--- config.mk ---
export PLATFORM = ihp-sg13g2
export DESIGN_NAME = mux_scan_feeder_flat
export DESIGN_NICKNAME = d
export VERILOG_FILES = /design/src/rtl/mux_scan_feeder_pkg.sv /design/src/rtl/mux_scan_feeder_if.sv /design/src/rtl/mux_scan_feeder_scan_sel_counter.sv /design/src/rtl/mux_scan_feeder.sv /design/src/flat_wrapper.sv
export SDC_FILE = /design/constraint.sdc
export NUM_CORES = 1
export LEC_CHECK = 0
export BUFFER_PORTS_ARGS = -buffer_cell sg13g2_buf_2
export CAP_MARGIN = 15
export CORE_AREA = 30 30 93 96
export CTS_CLUSTER_SIZE = 5
export DETAILED_ROUTE_END_ITERATION = 8
export DIE_AREA = 0 0 123 126
export PLACE_DENSITY = 0.33
export RECOVER_POWER = 100
export SKIP_CTS_REPAIR_TIMING = 1
export SLEW_MARGIN = 30
export SYNTH_ARGS = -nofsm -noshare
export SYNTH_HDL_FRONTEND = slang
export SYNTH_SLANG_ARGS = --single-unit
--- constraint.sdc ---
create_clock -name clk -period 1.4 [get_ports clk]
set_clock_uncertainty 0.15 [all_clocks]
set_input_delay 0.28 -clock clk [delete_from_list [all_inputs] [get_ports clk]]
set_output_delay 0.28 -clock clk [all_outputs]
set_load 0.1 [all_outputs]
--- src/rtl/mux_scan_feeder_pkg.sv ---
// Shared types and constants for the mux4x1 scan feeder and the mux benches.
// Scan start and end indices are derived from the mux width and the scan order.
package mux_scan_feeder_pkg;

    localparam int N_IN_DEF  = 4;
    localparam int SEL_W_DEF = 2;

    typedef logic [0:0] state_t;
    localparam state_t IDLE = 1'b0;
    localparam state_t SCAN = 1'b1;

    function automatic int start_idx(input int n_in, input bit msb_first);
        return msb_first ? (n_in - 1) : 0;
    endfunction

    function automatic int end_idx(input int n_in, input bit msb_first);
        return msb_first ? 0 : (n_in - 1);
    endfunction

endpackage

--- src/rtl/mux_scan_feeder_if.sv ---
// Word-in / bit-out handshake bundle, plus the loop through the external mux.
// The slave view belongs to the feeder; the master view belongs to the environment.
interface mux_scan_feeder_if #(
    parameter int N_IN  = 4,
    parameter int SEL_W = 2
);
    logic              in_valid;
    logic [N_IN-1:0]   in_data;
    logic              in_ready;
    logic [N_IN-1:0]   mux_din;
    logic [SEL_W-1:0]  mux_sel;
    logic              mux_dout;
    logic              out_valid;
    logic              out_bit;
    logic              out_last;
    logic              out_ready;
    logic              busy;

    modport slave (
        input  in_valid, in_data, mux_dout, out_ready,
        output in_ready, mux_din, mux_sel, out_valid, out_bit, out_last, busy
    );

    modport master (
        output in_valid, in_data, mux_dout, out_ready,
        input  in_ready, mux_din, mux_sel, out_valid, out_bit, out_last, busy
    );
endinterface

--- src/rtl/mux_scan_feeder_scan_sel_counter.sv ---
// Loadable up/down select counter; saturates at the end index so the select
// only ever returns to the start through an explicit load.
module scan_sel_counter
    import mux_scan_feeder_pkg::*;
#(
    parameter int N_IN      = N_IN_DEF,
    parameter int SEL_W     = SEL_W_DEF,
    parameter bit MSB_FIRST = 1'b0
) (
    input  logic             clk,
    input  logic             rst_n,
    input  logic             load_i,
    input  logic             en_i,
    output logic [SEL_W-1:0] sel_o,
    output logic             term_o
);

    localparam logic [SEL_W-1:0] START_SEL = SEL_W'(start_idx(N_IN, MSB_FIRST));
    localparam logic [SEL_W-1:0] END_SEL   = SEL_W'(end_idx(N_IN, MSB_FIRST));

    logic [SEL_W-1:0] sel_q;
    logic [SEL_W-1:0] sel_d;

    assign term_o = (sel_q == END_SEL);
    assign sel_o  = sel_q;

    always_comb begin
        sel_d = sel_q;
        if (load_i) begin
            sel_d = START_SEL;
        end else if (en_i && !term_o) begin
            sel_d = MSB_FIRST ? (sel_q - SEL_W'(1)) : (sel_q + SEL_W'(1));
        end
    end

    always_ff @(posedge clk) begin
        if (!rst_n) begin
            sel_q <= '0;
        end else begin
            sel_q <= sel_d;
        end
    end

endmodule

--- src/rtl/mux_scan_feeder.sv ---
// Serialises 4-bit words through an external mux4x1: holds the word on mux_din,
// steps mux_sel once per accepted output beat and forwards mux_dout downstream.
module mux_scan_feeder
    import mux_scan_feeder_pkg::*;
#(
    parameter int N_IN      = N_IN_DEF,
    parameter int SEL_W     = SEL_W_DEF,
    parameter bit MSB_FIRST = 1'b0
) (
    input  logic              clk,
    input  logic              rst_n,
    mux_scan_feeder_if.slave  bus
);

    state_t          state_q;
    state_t          state_d;
    logic [N_IN-1:0] din_q;
    logic [N_IN-1:0] din_d;

    logic scanning;
    logic last_beat;
    logic in_ready;
    logic accept_in;
    logic beat;
    logic sel_term;

    assign scanning  = (state_q == SCAN);
    assign last_beat = scanning & sel_term;
    // in_ready is held low through a reset cycle and is combinational from out_ready
    assign in_ready  = rst_n & ((state_q == IDLE) | (last_beat & bus.out_ready));
    assign accept_in = bus.in_valid & in_ready;
    assign beat      = scanning & bus.out_ready;

    scan_sel_counter #(
        .N_IN      (N_IN),
        .SEL_W     (SEL_W),
        .MSB_FIRST (MSB_FIRST)
    ) u_sel (
        .clk    (clk),
        .rst_n  (rst_n),
        .load_i (accept_in),
        .en_i   (beat),
        .sel_o  (bus.mux_sel),
        .term_o (sel_term)
    );

    always_comb begin
        state_d = state_q;
        din_d   = din_q;
        if (accept_in) begin
            din_d = bus.in_data;
        end
        case (state_q)
            IDLE: if (accept_in) state_d = SCAN;
            SCAN: if (beat && last_beat && !accept_in) state_d = IDLE;
            default: state_d = IDLE;
        endcase
    end

    always_ff @(posedge clk) begin
        if (!rst_n) begin
            state_q <= IDLE;
            din_q   <= '0;
        end else begin
            state_q <= state_d;
            din_q   <= din_d;
        end
    end

    assign bus.in_ready  = in_ready;
    assign bus.mux_din   = din_q;
    assign bus.out_valid = scanning;
    assign bus.out_bit   = bus.mux_dout;
    assign bus.out_last  = last_beat;
    assign bus.busy      = scanning;

endmodule

--- src/flat_wrapper.sv ---
// flat-port wrapper written by rule: the top's interface ports become plain ports
module mux_scan_feeder_flat import mux_scan_feeder_pkg::*;
#(
    parameter int N_IN      = N_IN_DEF,
    parameter int SEL_W     = SEL_W_DEF,
    parameter bit MSB_FIRST = 1'b0
)
  (clk, rst_n, bus_in_valid, bus_in_data, bus_mux_dout, bus_out_ready, bus_in_ready, bus_mux_din, bus_mux_sel, bus_out_valid, bus_out_bit, bus_out_last, bus_busy);
  mux_scan_feeder_if #(.N_IN(N_IN), .SEL_W(SEL_W)) bus_i ();
  input  logic clk;
  input  logic rst_n;
  input wire logic [$bits(bus_i.in_valid)-1:0] bus_in_valid;
  input wire logic [$bits(bus_i.in_data)-1:0] bus_in_data;
  input wire logic [$bits(bus_i.mux_dout)-1:0] bus_mux_dout;
  input wire logic [$bits(bus_i.out_ready)-1:0] bus_out_ready;
  output wire logic [$bits(bus_i.in_ready)-1:0] bus_in_ready;
  output wire logic [$bits(bus_i.mux_din)-1:0] bus_mux_din;
  output wire logic [$bits(bus_i.mux_sel)-1:0] bus_mux_sel;
  output wire logic [$bits(bus_i.out_valid)-1:0] bus_out_valid;
  output wire logic [$bits(bus_i.out_bit)-1:0] bus_out_bit;
  output wire logic [$bits(bus_i.out_last)-1:0] bus_out_last;
  output wire logic [$bits(bus_i.busy)-1:0] bus_busy;
  assign bus_i.in_valid = bus_in_valid;
  assign bus_i.in_data = bus_in_data;
  assign bus_i.mux_dout = bus_mux_dout;
  assign bus_i.out_ready = bus_out_ready;
  assign bus_in_ready = bus_i.in_ready;
  assign bus_mux_din = bus_i.mux_din;
  assign bus_mux_sel = bus_i.mux_sel;
  assign bus_out_valid = bus_i.out_valid;
  assign bus_out_bit = bus_i.out_bit;
  assign bus_out_last = bus_i.out_last;
  assign bus_busy = bus_i.busy;
  mux_scan_feeder #(.N_IN(N_IN), .SEL_W(SEL_W), .MSB_FIRST(MSB_FIRST)) u_core (.clk(clk), .rst_n(rst_n), .bus(bus_i));
endmodule
Word-level counts from Yosys, hierarchy flattened
Index checks and enable logic that the tools add are counted.

Equal/unequal tests: 1. Mux-type cells: 3. Reductions and logical operators: 6. Bitwise gates (word level): 8. Add/sub/neg operators: 1.

Operator list (count): $and 1x1->1 (5); $logic_and 1x1->1 (3); $add 2x1->2 const B (1); $eq 2x2->1 const B (1); $logic_not 1->1 (2); $mux 1 (2); $not 1->1 (2); $pmux 1 s2 (1); $reduce_or 2->1 (1); $or 1x1->1 (1).

Word-level logic and storage cells: 22. Input port bits: 9. Register bits: 7. Output and inout bits: 11.

Depth between registers and ports, before layout
Depth in word-level cells: 10. Mapped depth: 3.

Modules after synthesis
Synthesis repeated with hierarchy kept, for this count alone.

Cells, all modules: 36. Area, all modules: 640.5 um2.

By module, submodules not included: mux_scan_feeder (area an instance 460.9 um2, sequential area each 244.9 um2, cells each 25, instances 1); scan_sel_counter (area an instance 179.6 um2, sequential area each 98.0 um2, cells each 11, instances 1).

Least setup slack after synthesis
No wires, ideal clock.

Path type: reg2out. Start point: register u_core.u_sel.sel_q[0] (netlist: u_core.u_sel.sel_o[0]). End point: output port bus_in_ready. Arrival: 1.421 ns. Setup slack: -0.451 ns. Cell stages (with the launch flop): 3. Cell sequence: dfrbpq_1 > nand3_1 > a21oi_1.

Cells in the longest elaborated chain, start to end: 5.

Ends and longest elaborated chain: from (decl) (line mux_scan_feeder_scan_sel_counter.sv:21) `logic [SEL_W-1:0] sel_q;`; from (signal assigned) (line mux_scan_feeder_scan_sel_counter.sv:40) `sel_q <= sel_d;`; $eq 2x2->1 (line mux_scan_feeder_scan_sel_counter.sv:24) `assign term_o = (sel_q == END_SEL);`; $and 1x1->1 (line mux_scan_feeder.sv:28) `assign last_beat = scanning & sel_term;`; $and 1x1->1 (line mux_scan_feeder.sv:30) `assign in_ready = rst_n & ((state_q == IDLE) | (last_beat & bus.out_ready));`; $or 1x1->1 (line mux_scan_feeder.sv:30); $and 1x1->1 (line mux_scan_feeder.sv:30); to (decl) (line flat_wrapper.sv:16) `output wire logic [$bits(bus_i.in_ready)-1:0] bus_in_ready;`.

Every way passes these cells.

Worst setup path after layout
Same ends and word-level chain as after synthesis.

==> impl_metrics.env <==
export IMPL_setup_viol=0
export IMPL_synth_area_leaders="dfrbpq_1, and2_1, mux2_1"
export IMPL_min_path_type="in -> reg"
export IMPL_slew_limit_headroom_pct=82.7
export IMPL_place_inst=64
export IMPL_synthCells=41
export IMPL_post_dp_hpwl_um=1370
export IMPL_fp_row_count=17
export IMPL_critPathMaxStageDelay_ns=0.23
export IMPL_postRouteAntennaNets=0
export IMPL_grt_overflow=0
export IMPL_clkPwrFrac_pct=18.9
export IMPL_cts_made_buffers=3
export IMPL_cts_tree="done"
export IMPL_crit_arrival_ns=0.81
export IMPL_drv_fanout=0
export IMPL_synth_top_cell_by_area="dfrbpq_1"
export IMPL_vdd_drop_max_mv=2.49
export IMPL_drtIter0Drc=10
export IMPL_finalPower_w=0.000475
export IMPL_path_clk_slew_ns=0.05
export IMPL_crit_family="flip-flops"
export IMPL_power_internal_w=0.000354
export IMPL_worstMarginPinSlew_ns=0.434
export IMPL_synth_avg_cell_area_um2=16.7
export IMPL_final_cell_mix="buf_2, buf_1, and2_1"
export IMPL_timing_final_crit_share_pct=88.7
export IMPL_finalSetupTns_ns=0
export IMPL_power_density_mw_per_mm2=519
export IMPL_worstPathMaxFanout=7
export IMPL_fin_cells=68
export IMPL_vias=318
export IMPL_grt_pass1_wl_um=2430
export IMPL_cts_root_buf="buf_2"
export IMPL_finalHoldViolations=0
export IMPL_drive_above_1_share_pct=23.5
export IMPL_place_gp_congestion=0.520
export IMPL_crit_path_end_kind="primary output"
export IMPL_netSwitchingPower_w=0.000121
export IMPL_die_w_um=123
export IMPL_initial_core_util_pct=17.1
export IMPL_start_kind="flop"
export IMPL_antennaDiodeCount=0
export IMPL_top_usage_layer="Metal3"
export IMPL_metal4_usage_pct=0
export IMPL_clock_sink_count=7
export IMPL_ys_seq_area_share_pct=50.1
export IMPL_crit_type="reg -> out"
export IMPL_coreArea_mm2=0.00401
export IMPL_viasPerCell=4.68
export IMPL_wl_per_cell_um=24.2
export IMPL_sw_frac_of_total_pct=25.4
export IMPL_grt_use_metal3_pct=3.15
export IMPL_synth_top_area_share_pct=50.1
export IMPL_grt_pass1_vias=347
export IMPL_grt_setup_unrepaired="no"
export IMPL_required_ns=0.97
export IMPL_first_pass_iters=2
export IMPL_cts_buffer_depth=2
export IMPL_outcome="complete, no violations"
export IMPL_cap_viol_max_count=0
export IMPL_clock_latency_ns=0.15
export IMPL_min_period_ns=1.24
export IMPL_die_y_um=126
export IMPL_power_share_sequential_pct=60.8
export IMPL_grt_antenna_before_repair=0
export IMPL_n_tap_cell=0
export IMPL_max_clock_freq_mhz=806
export IMPL_area_growth_syn_to_layout_pct=33.7
export IMPL_synth_cell_type_count=17
export IMPL_nFillCells=300
export IMPL_final_common_cell="buf_2"
export IMPL_path_buf_inv=1
export IMPL_grt_max_degree=9
export IMPL_drc=0
export IMPL_ys_ff_latch=7
export IMPL_comb_power_share_pct=20.3
export IMPL_place_port_buffers=17
export IMPL_crit_chain="nand3_1 > a21oi_1 > buf_8"
export IMPL_htreeDepth=1
export IMPL_leakage_nw=194
export IMPL_synth_warnings=1
export IMPL_fp_dieArea_mm2=0.0155
export IMPL_drv_slew=0
export IMPL_layout_nets=78
export IMPL_netlist_area_um2=684
export IMPL_grt_usage_pct=1.57
export IMPL_critPathSlowestCell="dfrbpq_2"
export IMPL_grt_util_metal2_pct=3.08
export IMPL_io_pins=20
export IMPL_wl_um=1640
power groups by stage:
stage | Clock (W) | Combinational, W | Sequential, W
2_1_floorplan | 0 | 0.0000408 | 0.000329
3_3_place_gp | 0 | 0.000101 | 0.000293
3_5_place_dp | 0 | 0.000100 | 0.000293
4_1_cts | 0.0000960 | 0.000101 | 0.000289
5_1_grt | 0.000110 | 0.000102 | 0.000288
6_report | 0.0000897 | 0.0000964 | 0.000289
worst reg2reg max path, stage by stage, from the launching register on:
cell and delay [ns]:
dfrbpq_2 0.23, nand3_1 0.15, a21oi_1 0.27, mux2_1 0.22
through the flow:
step | hold WS (ns) | utilization [%] | area, um^2 | worst slack (ns)
final | 0.168 | 22.8 | 914 | 0.159
after global routing | 0.179 | 22.8 | 914 | 0.105
after CTS | 0.158 | 23.4 | 938 | 0.147
after detailed placement | 0.180 | 22.6 | 905 | 0.192
after global placement | 0.190 | 22.6 | 905 | 0.196
after floorplan | 0.225 | - | 737 | -0.0217
cells in the mapped netlist:
master    instances
a21oi_1           3
a21oi_2           1
a22oi_1           1
and2_1            8
and3_1            1
buf_1             2
dfrbpq_1          7
inv_1             2
mux2_1            4
nand2_1           2
nand2b_1          1
nand3_1           2
nor2_1            2
nor2b_1           2
nor3_1            1
tiehi             1
xor2_1            1
cells by family (layout without fill, tap and decap cells):
family          count (synthesis)  in the layout  synth area share [%]
buf+inv                         4             25                  3.71
flops                           7              7                  50.1
mux                             4              4                  10.6
other cells                     1              7                  1.06
compound gates                  5              5                  7.69
simple gates                   19             19                  24.7
xor+xnor                        1              1                  2.12
layout make-up:
| cell class | instances | area [um^2] | share of cell area [%] |
|---|---|---|---|
| inverters | 2 | 10.9 | 1.19 |
| tie cells | 7 | 50.8 | 5.56 |
| repair buffers | 19 | 171 | 18.7 |
| multi-input cells | 29 | 303 | 33.1 |
| clock buffers | 3 | 27.2 | 2.98 |
| clock inverters | 1 | 5.44 | 0.595 |
| flip-flops and latches | 7 | 347 | 37.9 |
path summary, 6_finish.rpt:
check | start | end | slack [ns] | cells after the start
min | bus_in_valid | u_core.bus.busy | 0.17 | 3
min reg2reg | u_core.u_sel.sel_o[1] | u_core.u_sel.sel_o[1] | 0.19 | 2
max | u_core.u_sel.sel_o[0] | bus_in_ready | 0.16 | 3
max reg2reg | u_core.u_sel.sel_o[0] | u_core.bus.mux_din[1] | 0.27 | 3
sequential cells by signal, summed over array words and instances, names as in the netlist:
| name | flops |
|---|---|
| u_core.bus.busy | 1 |
| u_core.bus.mux_din | 4 |
| u_core.u_sel.sel_o | 2 |
routing by layer:
metal,part of all wire [%],vias up,wire [um]
Metal1,-,185,-
Metal2,45,133,739
Metal3,55,0,904
Metal4,0,0,0
Metal5,0,-,0
Note: power is estimated with default switching activity, not from simulation.
